## config.mk

```make
export PLATFORM = ihp-sg13g2
export DESIGN_NAME = uart_tx_ctrl
export DESIGN_NICKNAME = d
export VERILOG_FILES = /design/src/rtl/uart_tx_ctrl_pkg.sv /design/src/rtl/uart_tx_ctrl_byte_fifo.sv /design/src/rtl/uart_tx_ctrl.sv
export SDC_FILE = /design/constraint.sdc
export NUM_CORES = 1
export LEC_CHECK = 0
export ABC_CLOCK_PERIOD_IN_PS = 3300
export BUFFER_PORTS_ARGS = -buffer_cell sg13g2_buf_2
export CORE_MARGIN = 22
export CORE_UTILIZATION = 40
export CTS_BUF_LIST = sg13g2_buf_4
export DETAILED_ROUTE_END_ITERATION = 16
export PLACE_DENSITY = 0.58
export REMOVE_ABC_BUFFERS = 1
export SLEW_MARGIN = 20
export SYNTH_ARGS = -nofsm -noshare
export SYNTH_HDL_FRONTEND = slang
export SYNTH_SLANG_ARGS = --single-unit
```

## constraint.sdc

```tcl
create_clock -name clk -period 3.3 [get_ports clk]
set_input_delay 0.165 -clock clk [delete_from_list [all_inputs] [get_ports clk]]
set_output_delay 0.165 -clock clk [all_outputs]
set_load 0.01 [all_outputs]
```

## src/rtl/uart_tx_ctrl_pkg.sv

```systemverilog
`default_nettype none
// ============================================================================
// Module  : uart_tx_ctrl_pkg
// Purpose : Shared UART TX definitions: FSM encodings and frame constants
// Rev     : 1.0  initial release
// ============================================================================
package uart_tx_ctrl_pkg;

    typedef logic [1:0] state_t;

    localparam state_t ST_IDLE  = 2'd0;
    localparam state_t ST_START = 2'd1;
    localparam state_t ST_DATA  = 2'd2;
    localparam state_t ST_STOP  = 2'd3;

    localparam int unsigned DEFAULT_BIT_PERIOD = 10417;
    localparam int unsigned FRAME_BITS         = 10;
    localparam int unsigned DATA_BITS          = 8;

    // A one-cycle bit period still needs a 1-bit timer to stay legal.
    function automatic int unsigned timer_width(input int unsigned period);
        return (period > 1) ? $clog2(period) : 1;
    endfunction

endpackage
`default_nettype wire

```

## src/rtl/uart_tx_ctrl_byte_fifo.sv

```systemverilog
`default_nettype none
// ============================================================================
// Module  : byte_fifo
// Purpose : Byte-wide FIFO, depth 2**FIFO_AW; push at full is rejected
// Rev     : 1.0  initial release
// ============================================================================
module byte_fifo
    import uart_tx_ctrl_pkg::*;
#(
    parameter int unsigned FIFO_AW = 2
) (
    input  logic                 clk,
    input  logic                 rst,
    input  logic                 push_i,
    input  logic [DATA_BITS-1:0] data_i,
    input  logic                 pop_i,
    output logic [DATA_BITS-1:0] data_o,
    output logic                 full_o,
    output logic                 empty_o,
    output logic [FIFO_AW:0]     count_o
);

    localparam int unsigned        C_DEPTH = 1 << FIFO_AW;
    localparam logic [FIFO_AW:0]   C_FULL  = (FIFO_AW + 1)'(C_DEPTH);

    logic [DATA_BITS-1:0] mem_q [C_DEPTH];
    logic [FIFO_AW-1:0]   wr_ptr_q, wr_ptr_d;
    logic [FIFO_AW-1:0]   rd_ptr_q, rd_ptr_d;
    logic [FIFO_AW:0]     count_q, count_d;
    logic                 w_push;
    logic                 w_pop;

    // Full/empty come from the registered count, so a same-edge pop never frees room for a push.
    assign full_o  = (count_q == C_FULL);
    assign empty_o = (count_q == '0);
    assign count_o = count_q;
    assign data_o  = mem_q[rd_ptr_q];

    assign w_push = push_i & ~full_o;
    assign w_pop  = pop_i & ~empty_o;

    always_comb begin
        wr_ptr_d = wr_ptr_q;
        rd_ptr_d = rd_ptr_q;
        count_d  = count_q;
        if (w_push) begin
            wr_ptr_d = wr_ptr_q + 1'b1;
        end
        if (w_pop) begin
            rd_ptr_d = rd_ptr_q + 1'b1;
        end
        case ({w_push, w_pop})
            2'b10:   count_d = count_q + 1'b1;
            2'b01:   count_d = count_q - 1'b1;
            default: count_d = count_q;
        endcase
    end

    always_ff @(posedge clk or posedge rst) begin
        if (rst) begin
            wr_ptr_q <= '0;
            rd_ptr_q <= '0;
            count_q  <= '0;
        end else begin
            wr_ptr_q <= wr_ptr_d;
            rd_ptr_q <= rd_ptr_d;
            count_q  <= count_d;
        end
    end

    always_ff @(posedge clk) begin
        if (w_push) begin
            mem_q[wr_ptr_q] <= data_i;
        end
    end

endmodule
`default_nettype wire

```

## src/rtl/uart_tx_ctrl.sv

```systemverilog
`default_nettype none
// ============================================================================
// Module  : uart_tx_ctrl
// Purpose : FIFO-buffered 8N1 UART transmitter, LSB first, registered TX
// Rev     : 1.0  initial release
// ============================================================================
module uart_tx_ctrl
    import uart_tx_ctrl_pkg::*;
#(
    parameter int unsigned BIT_PERIOD = DEFAULT_BIT_PERIOD,
    parameter int unsigned FIFO_AW    = 2
) (
    input  logic                 clk,
    input  logic                 rst,
    input  logic [DATA_BITS-1:0] data_i,
    input  logic                 valid_i,
    output logic                 ready_o,
    output logic                 busy_o,
    output logic                 drop_o,
    output logic                 tx_o
);

    localparam int unsigned      C_TW    = timer_width(BIT_PERIOD);
    localparam logic [C_TW-1:0]  C_TMAX  = C_TW'(BIT_PERIOD - 1);
    localparam int unsigned      C_DEPTH = 1 << FIFO_AW;
    localparam logic [FIFO_AW:0] C_FULL  = (FIFO_AW + 1)'(C_DEPTH);

    state_t               state_q, state_d;
    logic [C_TW-1:0]      timer_q, timer_d;
    logic [2:0]           bit_idx_q, bit_idx_d;
    logic [DATA_BITS-1:0] shift_q, shift_d;
    logic                 tx_q, tx_d;
    logic                 drop_q, drop_d;

    logic [DATA_BITS-1:0] w_fifo_data;
    logic                 w_fifo_full;
    logic                 w_fifo_empty;
    logic [FIFO_AW:0]     w_fifo_count;
    logic                 w_pop;
    logic                 w_bit_end;

    byte_fifo #(
        .FIFO_AW (FIFO_AW)
    ) u_fifo (
        .clk     (clk),
        .rst     (rst),
        .push_i  (valid_i),
        .data_i  (data_i),
        .pop_i   (w_pop),
        .data_o  (w_fifo_data),
        .full_o  (w_fifo_full),
        .empty_o (w_fifo_empty),
        .count_o (w_fifo_count)
    );

    assign w_bit_end = (timer_q == C_TMAX);

    always_ff @(posedge clk or posedge rst) begin
        if (rst) begin
            state_q   <= ST_IDLE;
            timer_q   <= '0;
            bit_idx_q <= '0;
            shift_q   <= '0;
            tx_q      <= 1'b1;
            drop_q    <= 1'b0;
        end else begin
            state_q   <= state_d;
            timer_q   <= timer_d;
            bit_idx_q <= bit_idx_d;
            shift_q   <= shift_d;
            tx_q      <= tx_d;
            drop_q    <= drop_d;
        end
    end

    always_comb begin
        state_d   = state_q;
        bit_idx_d = bit_idx_q;
        shift_d   = shift_q;
        w_pop     = 1'b0;
        case (state_q)
            ST_IDLE: begin
                if (!w_fifo_empty) begin
                    w_pop     = 1'b1;
                    shift_d   = w_fifo_data;
                    bit_idx_d = '0;
                    state_d   = ST_START;
                end
            end
            ST_START: begin
                if (w_bit_end) begin
                    state_d = ST_DATA;
                end
            end
            ST_DATA: begin
                if (w_bit_end) begin
                    shift_d   = {1'b0, shift_q[DATA_BITS-1:1]};
                    bit_idx_d = bit_idx_q + 3'd1;
                    if (bit_idx_q == 3'd7) begin
                        state_d = ST_STOP;
                    end
                end
            end
            ST_STOP: begin
                // A queued byte chains straight into its start bit with no idle cycle.
                if (w_bit_end) begin
                    if (!w_fifo_empty) begin
                        w_pop     = 1'b1;
                        shift_d   = w_fifo_data;
                        bit_idx_d = '0;
                        state_d   = ST_START;
                    end else begin
                        state_d = ST_IDLE;
                    end
                end
            end
            default: state_d = ST_IDLE;
        endcase

        if ((state_q == ST_IDLE) || (state_d != state_q) || w_bit_end) begin
            timer_d = '0;
        end else begin
            timer_d = timer_q + 1'b1;
        end
    end

    // TX is decoded from the next state so the line changes on the edge that enters it.
    always_comb begin
        case (state_d)
            ST_START: tx_d = 1'b0;
            ST_DATA:  tx_d = shift_d[0];
            default:  tx_d = 1'b1;
        endcase
        drop_d = valid_i & w_fifo_full;
    end

    assign tx_o    = tx_q;
    assign drop_o  = drop_q;
    assign ready_o = (w_fifo_count != C_FULL);
    assign busy_o  = (state_q != ST_IDLE) | (w_fifo_count != '0);

endmodule
`default_nettype wire

```

==> summary.md, run 1 <==
| Metric | Value |
|---|---|
| Status | finished with violations |
| Failing checks | max-fanout violations |
| Most area-consuming cells after synthesis | dfrbpq_1, mux2_1, mux4_1 |
| GRT Total Usage | 4.49% |
| Worst-path cell chain | nor3_1 > nand2_1 > nand4_1 > and2_1 > buf_1 > a22oi_1 > nand2_1 |
| Largest net degree at the start of global routing | 17 |
| Worst-case vdd ir drop | 7920 uV |
| Commonest non-fill, non-tap cells in the layout | dfrbpq_1, mux2_1, tiehi |
| Sink Count | 68 |
| Antenna fix cells | 0 |
| Cell area after layout | 6600 um2 |
| CP max FO | 8 |
| Syn. warnings | 1 |
| Cts repair resizes | 0 |
| Yosys reg bits | 68 |
| Initial antenna violation count | 0 |
| Final-report hold violation count | 0 |
| Worst endpoint required time | 3460 ps |
| Placed Area | 6280 um2 |
| Reg clk slew, reported paths | 40 ps |
| HPWL after DPL | 6390 um |
| Final antenna-violating net count | 0 |
| Max cap viols | 0 |
| Hold path start | valid_i |
| Power Density | 348 nW/um2 |
| Critical Path Start | u_fifo.count_o[0] |
| DR vias/cell | 5.94 |
| Area growth, synth to finish | 10.4% |
| Distinct cells, synth | 36 |
| Achievable clock frequency | 0.662 GHz |
| Final setup vio count | 0 |
| Setup TNS | 0 ps |
| Initial Util | 40.5% |
| Die W | 166 um |
| Number of global-route vias before repair | 2225 |
| Clk Latency, worst-skew pair | 280 ps |
| Startpoint types | register |
| Port Buffers | 14 |
| Buffers and inverters on the worst path | 1 |
| Worst stage delay on the critical path | 410 ps |
| Overall Power | 2300 uW |
| Cell row count | 32 |
| Num CTS Buffers | 17 |
| CP endpoint kind | register |
| Core Util, Final | 44.7% |
| Largest area contributor in the netlist | dfrbpq_1 |
| Worst slew pin tran | 548 ps |
| Unrepaired setup endpoints after global routing | no |
| CP delay by family, top | simple AND/OR/NAND/NOR gates |
| Max Root-Sink Buffers | 2 |
| Place WS | 1780 ps |
| Hold WC Path Type | in2reg |
| Fin Clk Skew | 6.14 ps |
| Yosys top cell area share | 55.7% |
| CP arrival | 1670 ps |
| FF-to-FF setup slack | 1790 ps |
| First-pass GRT wire length | 14100 um |
| Die height | 166 um |
| GRT overflow | 0 |
| Routed WL | 8740 um |
| Post-synthesis sequential area ratio | 55.7% |
| DRC errors left | 0 |
| Post-synthesis average cell area | 21.7 um2 |
| Pleak | 0.543 uW |
| FF-to-FF Start | u_fifo.count_o[0] |
| Initial DRT Pass Iterations | 4 |
| Relative slew slack | 78.1% |
| Routability congestion estimate from global placement | 0.476 |
| Tapcell Cnt | 0 |
| DR vias | 2073 |
| Synthesized area | 5980 um2 |
| Fin nets | 350 |
| Post-CTS Setup Bufs | 0 |
| CTS tree | done |
| Fin crit period | 1510 ps |
| Area of the die | 27600 um2 |
| Most used cell, CP | nand2_1 |
| Setup Crit Path Kind | reg2reg |
| Max-fanout violation count | 1 |
| Routed length per instance | 25.0 um |
| DRT iter0 DRCs | 65 |
| Max-slew violation count | 0 |
| Number of H-tree levels | 4 |
| Most common cell after layout, fill and taps aside | dfrbpq_1 |
| Share of layout cells above drive strength 1 | 12.0% |
| Slowest CP cell | nor3_1 |
| Root Buffer | buf_4 |
| Core Area | 14700 um2 |
| Syn Inst Count | 275 |
| Post-cts hold buffer count | 0 |
| Final cycle utilization of the critical path | 45.8% |
| Top Ports | 15 |
| Final worst slack | 1790 ps |
[state kept, by name, indices dropped and copies added, names as in the netlist]
signal and cells:
u_fifo.rd_ptr_q 2, timer_q 14, u_fifo.count_o 3, u_fifo.wr_ptr_q 2
state_q 2, drop_o 1, tx_o 1, u_fifo.mem_q 32
bit_idx_q 3, shift_q 8
[synthesized netlist by cell type]
master / count
and2_1: 6
buf_8: 2
or3_2: 1
buf_1: 6
nor2b_1: 7
and4_2: 1
or4_1: 1
or2_1: 2
o21ai_1: 6
a21oi_2: 1
nand3_1: 8
dfrbpq_1: 68
inv_1: 8
or2_2: 1
nor3_1: 3
nand2b_2: 1
xnor2_1: 11
a22oi_1: 7
mux2_1: 41
buf_2: 3
nand2_1: 26
mux4_1: 8
buf_4: 1
nor4_2: 3
nor2_2: 1
nor4_1: 2
nor2_1: 19
nand2b_1: 5
a21o_1: 1
nor3_2: 2
nand3b_1: 2
a21oi_1: 1
xor2_1: 11
tiehi: 1
and3_1: 3
nand4_1: 5
[layer usage]
metal	vias up	wire length, um	global-route usage, %	part of all wire [%]
Metal1	1125	-	-	-
Metal2	916	4720	11.0	54
Metal3	32	3820	7.24	44
Metal4	0	196	0.195	2.2
Metal5	-	0	0	0
[path summary, 6_finish.rpt]
| path | to | cells after the start |
|---|---|---|
| max in group asynchronous | tx_o | 5 |
| hold / removal | drop_o | 2 |
| setup reg to reg | shift_q[2] | 7 |
| setup / recovery | shift_q[2] | 7 |
| min in group asynchronous | drop_o | 2 |
| hold reg to reg | u_fifo.rd_ptr_q[1] | 1 |
[metrics by stage]
stage	hold slack, ps	instances
after global placement	270	320
after global routing	49.7	349
after detailed placement	285	320
after floorplan	261	294
after CTS	55.9	349
final	77.0	349
[area by class of cell]
class                   count  area (um2)
multi-input cells         186        2460
fillers                   856        8150
inverters                   8        43.5
tie cells                  32         232
repair buffers             26         214
flip-flops and latches     68        3330
clock buffers              17         247
clock inverters            12        65.3
[power breakdown]
part	internal [uW]	switching, uW	total [uW]
Sequential	1420	95.9	1510
Combinational	250	132	382
Clock	198	202	400
Total	1870	429	2300
[cell families (layout without fill, tap and decap cells)]
| logic type | Yosys count | in the layout | share of synthesized area, % |
|---|---|---|---|
| buffers and inverters | 20 | 63 | 2.94 |
| DFF | 68 | 68 | 55.7 |
| and+or+nand+nor | 99 | 99 | 15.5 |
| muxes | 49 | 49 | 17.5 |
| xor gates and xnor gates | 22 | 22 | 5.34 |
| other | 1 | 32 | 0.121 |
| AOI/OAI and AO/OA | 16 | 16 | 2.79 |
Note: power is estimated with default switching activity, not from simulation.
==> run 2, diff against run 1 <==
--- a/config.mk
+++ b/config.mk
@@ -5,7 +5,7 @@
 export SDC_FILE = /design/constraint.sdc
 export NUM_CORES = 1
 export LEC_CHECK = 0
-export ABC_CLOCK_PERIOD_IN_PS = 3300
+export ABC_CLOCK_PERIOD_IN_PS = 1500
 export BUFFER_PORTS_ARGS = -buffer_cell sg13g2_buf_2
 export CORE_MARGIN = 22
 export CORE_UTILIZATION = 40
==> constraint.sdc (replaced) <==
create_clock -name clk -period 1.5 [get_ports clk]
set_input_delay 0.075 -clock clk [delete_from_list [all_inputs] [get_ports clk]]
set_output_delay 0.075 -clock clk [all_outputs]
set_load 0.01 [all_outputs]
==> run 2 against run 1 <==
  * The run still ends with max-fanout violations unresolved
  * Non-clock buffer count rose by 18
  * Via count grew 2.2%
  * Routed wire length is 1.2% lower
  * Sequential power rose by 120%
  * First-iteration DRC count is 29% higher
  * Register-to-register slack worse by 1700 ps
  * Utilization up 1.6 points
  * Largest power group unchanged
  * Highest routed layer unchanged
==> summary.md, run 2 (same netlist as run 1, synthesis figures left out) <==
| Metric | Value |
|---|---|
| Fin Hold WS | 158 ps (+81.5 ps) |
| Area of the die | 27600 um2 (unchanged) |
| Power Density | 741 nW/um2 (+110%) |
| Placed Area | 6380 um2 (+1.5%) |
| Setup Crit Path Kind | reg2reg |
| First-pass GRT wire length | 14100 um (about the same) |
| CP max FO | 7 (-1) |
| Cell area after layout | 6840 um2 (+3.7%) |
| FILL cells | 873 (+2.0%) |
| DR vias | 2118 (+2.2%) |
| Initial DRT Pass Iterations | 4 (unchanged) |
| Top Registers | u_fifo.mem_q x32, timer_q x14, shift_q x8 |
| Final cycle utilization of the critical path | 92.2% (+46 points) |
| Max cap viols | 0 (unchanged) |
| GRT overflow | 0 (unchanged) |
| Port Buffers | 14 (unchanged) |
| Number of global-route vias before repair | 2282 (+2.6%) |
| Worst endpoint required time | 1670 ps (-1790 ps) |
| Most flops, register | u_fifo.mem_q |
| Setup TNS | 0 ps (unchanged) |
| Routed length per instance | 23.5 um (-6.0%) |
| Antenna fix cells | 0 (unchanged) |
| Die height | 166 um (unchanged) |
| Failing checks | max-fanout violations |
| Initial antenna violation count | 0 (unchanged) |
| Final setup vio count | 0 (unchanged) |
| Metal3 WL | 3780 um (-1.1%) |
| Worst slew pin tran | 546 ps (-1.42 ps) |
| Multi-input gate area | 2460 um2 (unchanged) |
| Place WS | 127 ps (-1650 ps) |
| DR WL Metal4 | 64 um (-67%) |
| Die W | 166 um (unchanged) |
| Area growth, synth to finish | 14.4% |
| DRC errors left | 0 (unchanged) |
| Max Root-Sink Buffers | 2 (unchanged) |
| GRT Total Usage | 4.45% (-0.039 points) |
| DR vias/cell | 5.77 (-2.8%) |
| Cts repair resizes | 0 (unchanged) |
| Max reg flops | 32 (unchanged) |
| Slowest CP cell | nor4_2 |
| Top Ports | 15 (unchanged) |
| Unrepaired setup endpoints after global routing | no |
| CTS tree | done |
| Post-CTS Setup Bufs | 0 (unchanged) |
| Share of layout cells above drive strength 1 | 12.8% (+0.77 points) |
| Tapcell Cnt | 0 (unchanged) |
| Commonest non-fill, non-tap cells in the layout | dfrbpq_1, mux2_1, tiehi |
| DR top layer | Metal4 |
| Core Area | 14700 um2 (unchanged) |
| Num CTS Buffers | 17 (unchanged) |
| Fin Clk Skew | 4.90 ps (-1.24 ps) |
| Max-slew violation count | 0 (unchanged) |
| Worst stage delay on the critical path | 270 ps (-140 ps) |
| Initial Util | 40.5% (unchanged) |
| Final antenna-violating net count | 0 (unchanged) |
| FF-to-FF setup slack | 120 ps (-1670 ps) |
| Cell row count | 32 (unchanged) |
| Final worst slack | 116 ps (-1670 ps) |
| Reg2reg end | shift_q[5] |
| CP endpoint kind | register |
| Pleak | 0.525 uW (-3.3%) |
| Worst R2R Path Depth | 7 (unchanged) |
| Worst-path cell chain | or2_1 > nor4_2 > nand4_1 > and2_1 > buf_2 > a22oi_1 > nand2_1 |
| Largest net degree at the start of global routing | 17 (unchanged) |
| Achievable clock frequency | 0.723 GHz (+9.1%) |
| Max-fanout violation count | 1 (unchanged) |
| DRT Metal2 WL | 4790 um (+1.5%) |
| Routed WL | 8630 um (-1.2%) |
| Most common cell after layout, fill and taps aside | dfrbpq_1 |
| Reg clk slew, reported paths | 40 ps (about the same) |
| Worst-case vdd ir drop | 10200 uV (+29%) |
| Clk Latency, worst-skew pair | 280 ps (about the same) |
| FF-to-FF Start | timer_q[8] |
| Relative slew slack | 78.2% (about the same) |
| DRT iter0 DRCs | 84 (+29%) |
| Fin crit period | 1380 ps (-127 ps) |
| Status | finished with violations |
| Sink Count | 68 (unchanged) |
| Routability congestion estimate from global placement | 0.476 (about the same) |
| Number of H-tree levels | 4 (unchanged) |
| Fin nets | 368 (+5.1%) |
| Overall Power | 5060 uW (+120%) |
| Startpoint types | register |
| Final-report hold violation count | 0 (unchanged) |
| CP arrival | 1550 ps (-120 ps) |
| Root Buffer | buf_4 |
| HPWL after DPL | 6300 um (-1.5%) |
| Hold WC Path Type | in2async |
| Flip-flop and latch area | 3330 um2 (unchanged) |
-- run 2: worst max-delay path, delay by kind of cell, from the launching register on --
kind	cells	cell delay, ps
buffers and inverters	1	140
AND/OR/NAND/NOR	5	820
flip-flops	1	210
AO/OA/AOI/OAI	1	110
-- run 2: worst max path at each step --
stage | start | endpoint
detailed placement | timer_q[8] | shift_q[5]
floorplan | u_fifo.count_o[0] | shift_q[1]
finish | timer_q[8] | shift_q[5]
CTS | timer_q[8] | shift_q[5]
global placement | timer_q[8] | shift_q[4]
global route | timer_q[6] | shift_q[3]
-- run 2: final cells by class --
class	instances	share of cell area (%)
clock inverters	12	0.955
tie cells	32	3.40
multi-input cells	186	36.0
inverters	8	0.637
repair buffers	44	6.66
clock buffers	17	3.61
flip-flops and latches	68	48.7
-- run 2: power by group --
part	internal, uW	switching, uW
Combinational	575	310
Clock	436	437
Sequential	3120	188
-- run 2: through the flow --
stage               util (%)  cells
floorplan                  -    294
global placement        43.2    329
detailed placement      43.2    329
CTS                     46.1    365
global route            46.4    367
finish                  46.4    367
-- run 2: repair_timing --
item | in CTS | in global routing
hold buffers | 7 | 2
endpoints found under the setup margin | 0 | 0
endpoints found under the hold margin | 15 | 6
-- run 2: layer usage --
| metal | track usage, % | vias up |
|---|---|---|
| Metal1 | - | 1167 |
| Metal2 | 11.0 | 936 |
| Metal3 | 7.20 | 15 |
| Metal4 | 0.0487 | 0 |
| Metal5 | 0 | - |
==> run 3, diff against run 2 <==
--- a/config.mk
+++ b/config.mk
@@ -5,12 +5,13 @@
 export SDC_FILE = /design/constraint.sdc
 export NUM_CORES = 1
 export LEC_CHECK = 0
-export ABC_CLOCK_PERIOD_IN_PS = 1500
+export ABC_CLOCK_PERIOD_IN_PS = 1800
 export BUFFER_PORTS_ARGS = -buffer_cell sg13g2_buf_2
 export CORE_MARGIN = 22
 export CORE_UTILIZATION = 40
 export CTS_BUF_LIST = sg13g2_buf_4
 export DETAILED_ROUTE_END_ITERATION = 16
+export GPL_TIMING_DRIVEN = 0
 export PLACE_DENSITY = 0.58
 export REMOVE_ABC_BUFFERS = 1
 export SLEW_MARGIN = 20
==> constraint.sdc (replaced) <==
create_clock -name clk -period 1.8 [get_ports clk]
set_input_delay 0.09 -clock clk [delete_from_list [all_inputs] [get_ports clk]]
set_output_delay 0.09 -clock clk [all_outputs]
set_load 0.01 [all_outputs]
==> run 3 against run 2 <==
  * The run still ends with max-fanout violations unresolved
  * Combinational power is 19% lower
  * Sequential share of layout area grew 0.88 points
  * Non-clock buffer count is 9 lower
  * Die area unchanged
  * Count of clock-buffer cells in the layout stayed put
  * Sequential cell count stayed put
  * Critical path type unchanged
  * Largest cell class unchanged
  * Highest routed layer unchanged
==> summary.md, run 3 (same netlist as run 1, synthesis figures left out) <==
| Metric | Value |
|---|---|
| Num CTS Buffers | 17 (unchanged) |
| Root Buffer | buf_4 |
| Achievable clock frequency | 0.657 GHz (-9.1%) |
| Final antenna-violating net count | 0 (unchanged) |
| Commonest non-fill, non-tap cells in the layout | dfrbpq_1, mux2_1, tiehi |
| Routed WL | 8600 um (-0.37%) |
| Max reg flops | 32 (unchanged) |
| Metal3 WL | 3900 um (+3.1%) |
| Buffers and inverters on the worst path | 1 (unchanged) |
| Slowest CP cell | nor4_2 |
| Failing checks | max-fanout violations |
| Worst-case vdd ir drop | 3710 uV (-64%) |
| P_int | 3430 uW (-17%) |
| Sw frac | 18.4% (-0.050 points) |
| Sink Count | 68 (unchanged) |
| Core Area | 14700 um2 (unchanged) |
| Routability congestion estimate from global placement | 0.475 (about the same) |
| Post-cts hold buffer count | 1 (-6) |
| Status | finished with violations |
| DR top layer | Metal4 |
| Cell area after layout | 6720 um2 (-1.8%) |
| Hold WC Path Type | in2reg |
| NetSw | 774 uW (-17%) |
| Initial DRT Pass Iterations | 4 (unchanged) |
| Final cycle utilization of the critical path | 84.5% (-7.7 points) |
| Worst endpoint required time | 1970 ps (+300 ps) |
| Pleak | 0.536 uW (+2.0%) |
| Fin crit period | 1520 ps (+138 ps) |
| Multi-input gate area | 2460 um2 (unchanged) |
| Worst-path cell chain | or2_2 > nor4_2 > nand4_1 > and2_1 > buf_1 > a22oi_1 > nand2_1 |
| Gate power share | 16.9% (-0.6 points) |
| DRC errors left | 0 (unchanged) |
| Max Root-Sink Buffers | 2 (unchanged) |
| Worst stage delay on the critical path | 290 ps (+20 ps) |
| Number of global-route vias before repair | 2213 (-3.0%) |
| DRT iter0 DRCs | 75 (-11%) |
| First-pass GRT wire length | 14100 um (about the same) |
| Most flops, register | u_fifo.mem_q |
| Flip-flop and latch area | 3330 um2 (unchanged) |
| Startpoint types | register |
| Routed length per instance | 24.0 um (+2.1%) |
| CP delay by family, top | simple AND/OR/NAND/NOR gates |
| Reg clk slew, reported paths | 50 ps (about the same) |
| WP depth | 7 (unchanged) |
| Fin Clk Skew | 5.81 ps (+0.909 ps) |
| GRT overflow | 0 (unchanged) |
| Port Buffers | 14 (unchanged) |
| Largest net degree at the start of global routing | 17 (unchanged) |
| Setup Crit Path Kind | reg2reg |
| Clk Latency, worst-skew pair | 280 ps (about the same) |
| Max-fanout violation count | 1 (unchanged) |
| CP max FO | 8 (+1) |
| Max cap viols | 0 (unchanged) |
| Placed Area | 6310 um2 (-1.1%) |
| Share of layout cells above drive strength 1 | 11.7% (-1.1 points) |
| Final setup vio count | 0 (unchanged) |
| Sequential share of power | 65.7% (+0.4 points) |
| Die height | 166 um (unchanged) |
| Worst slew pin tran | 643 ps (+96.6 ps) |
| Post-CTS Setup Bufs | 0 (unchanged) |
| Relative slew slack | 74.4% (-3.9 points) |
| Setup TNS | 0 ps (unchanged) |
| Worst hold stages | 2 |
| Cell row count | 32 (unchanged) |
| Power Density | 626 nW/um2 (-15%) |
| CP arrival | 1690 ps (+140 ps) |
| Most common cell after layout, fill and taps aside | dfrbpq_1 |
| Fin nets | 359 (-2.4%) |
| Number of H-tree levels | 4 (unchanged) |
| DRT Metal2 WL | 4650 um (-2.8%) |
| GRT Total Usage | 4.50% (+0.046 points) |
| DR WL Metal4 | 51 um (-20%) |
| HPWL after DPL | 6220 um (-1.2%) |
| Unrepaired setup endpoints after global routing | no |
| Top Ports | 15 (unchanged) |
| Final-report hold violation count | 0 (unchanged) |
| FILL cells | 866 (-0.80%) |
| Initial Util | 40.5% (unchanged) |
| Cts repair resizes | 0 (unchanged) |
| Worst R2R Path Depth | 7 (unchanged) |
| DR vias | 2111 (-0.33%) |
| Initial antenna violation count | 0 (unchanged) |
| CTS tree | done |
| DR vias/cell | 5.90 (+2.2%) |
| Tapcell Cnt | 0 (unchanged) |
| Max-slew violation count | 0 (unchanged) |
| Top Registers | u_fifo.mem_q x32, timer_q x14, shift_q x8 |
| Clock share of power | 17.4% (+0.2 points) |
| CP endpoint kind | register |
| Die W | 166 um (unchanged) |
| Antenna fix cells | 0 (unchanged) |
| Area growth, synth to finish | 12.4% |
| Area of the die | 27600 um2 (unchanged) |
## run 3: cell count changes in the layout (fill, tap and decap cells not counted)
| cell | before | now |
|---|---|---|
| buf_1 | 16 | 15 |
| dlygate4sd3_1 | 9 | 6 |
| buf_8 | 1 | 0 |
| buf_4 | 18 | 17 |
| buf_2 | 17 | 14 |
## run 3: final timing paths
kind | slack (ps) | to | startpoint
min reg2reg | 310 | bit_idx_q[2] | bit_idx_q[2]
max | 280 | shift_q[5] | timer_q[2]
max reg2reg | 280 | shift_q[5] | timer_q[2]
min in group asynchronous | 260 | u_fifo.rd_ptr_q[1] | rst
max in group asynchronous | 1230 | timer_q[8] | rst
min | 30 | u_fifo.mem_q[3][2] | data_i[2]
## run 3: routing by layer
metal / GRT usage [%] / vias to the layer above
Metal1: - / 1146
Metal2: 11.0 / 945
Metal3: 7.41 / 20
Metal4: 0 / 0
Metal5: 0 / -
## run 3: power groups by stage
stage	combinational (uW)	sequential [uW]	clock, uW
global placement	681	2790	0
detailed placement	706	2790	0
CTS	715	2770	759
global route	780	2800	822
finish	712	2760	731
floorplan	588	2730	0
## run 3: through the flow
stage / setup WS (ps) / hold WS (ps) / util (%) / instances / power (uW)
after floorplan: 526 / 186 / - / 294 / 3320
after global placement: 116 / 272 / 42.0 / 308 / 3470
after detailed placement: 322 / 277 / 42.8 / 323 / 3500
after CTS: 269 / 5.04 / 45.0 / 353 / 4240
after global routing: 157 / 3.12 / 45.5 / 358 / 4400
final: 278 / 26.1 / 45.5 / 358 / 4200
## run 3: final cells by class
class / instances / area share [%]
multi-input cells: 186 / 36.7
clock buffers: 17 / 3.67
repair buffers: 35 / 4.97
flip-flops and latches: 68 / 49.6
tie cells: 32 / 3.46
clock inverters: 12 / 0.973
inverters: 8 / 0.648
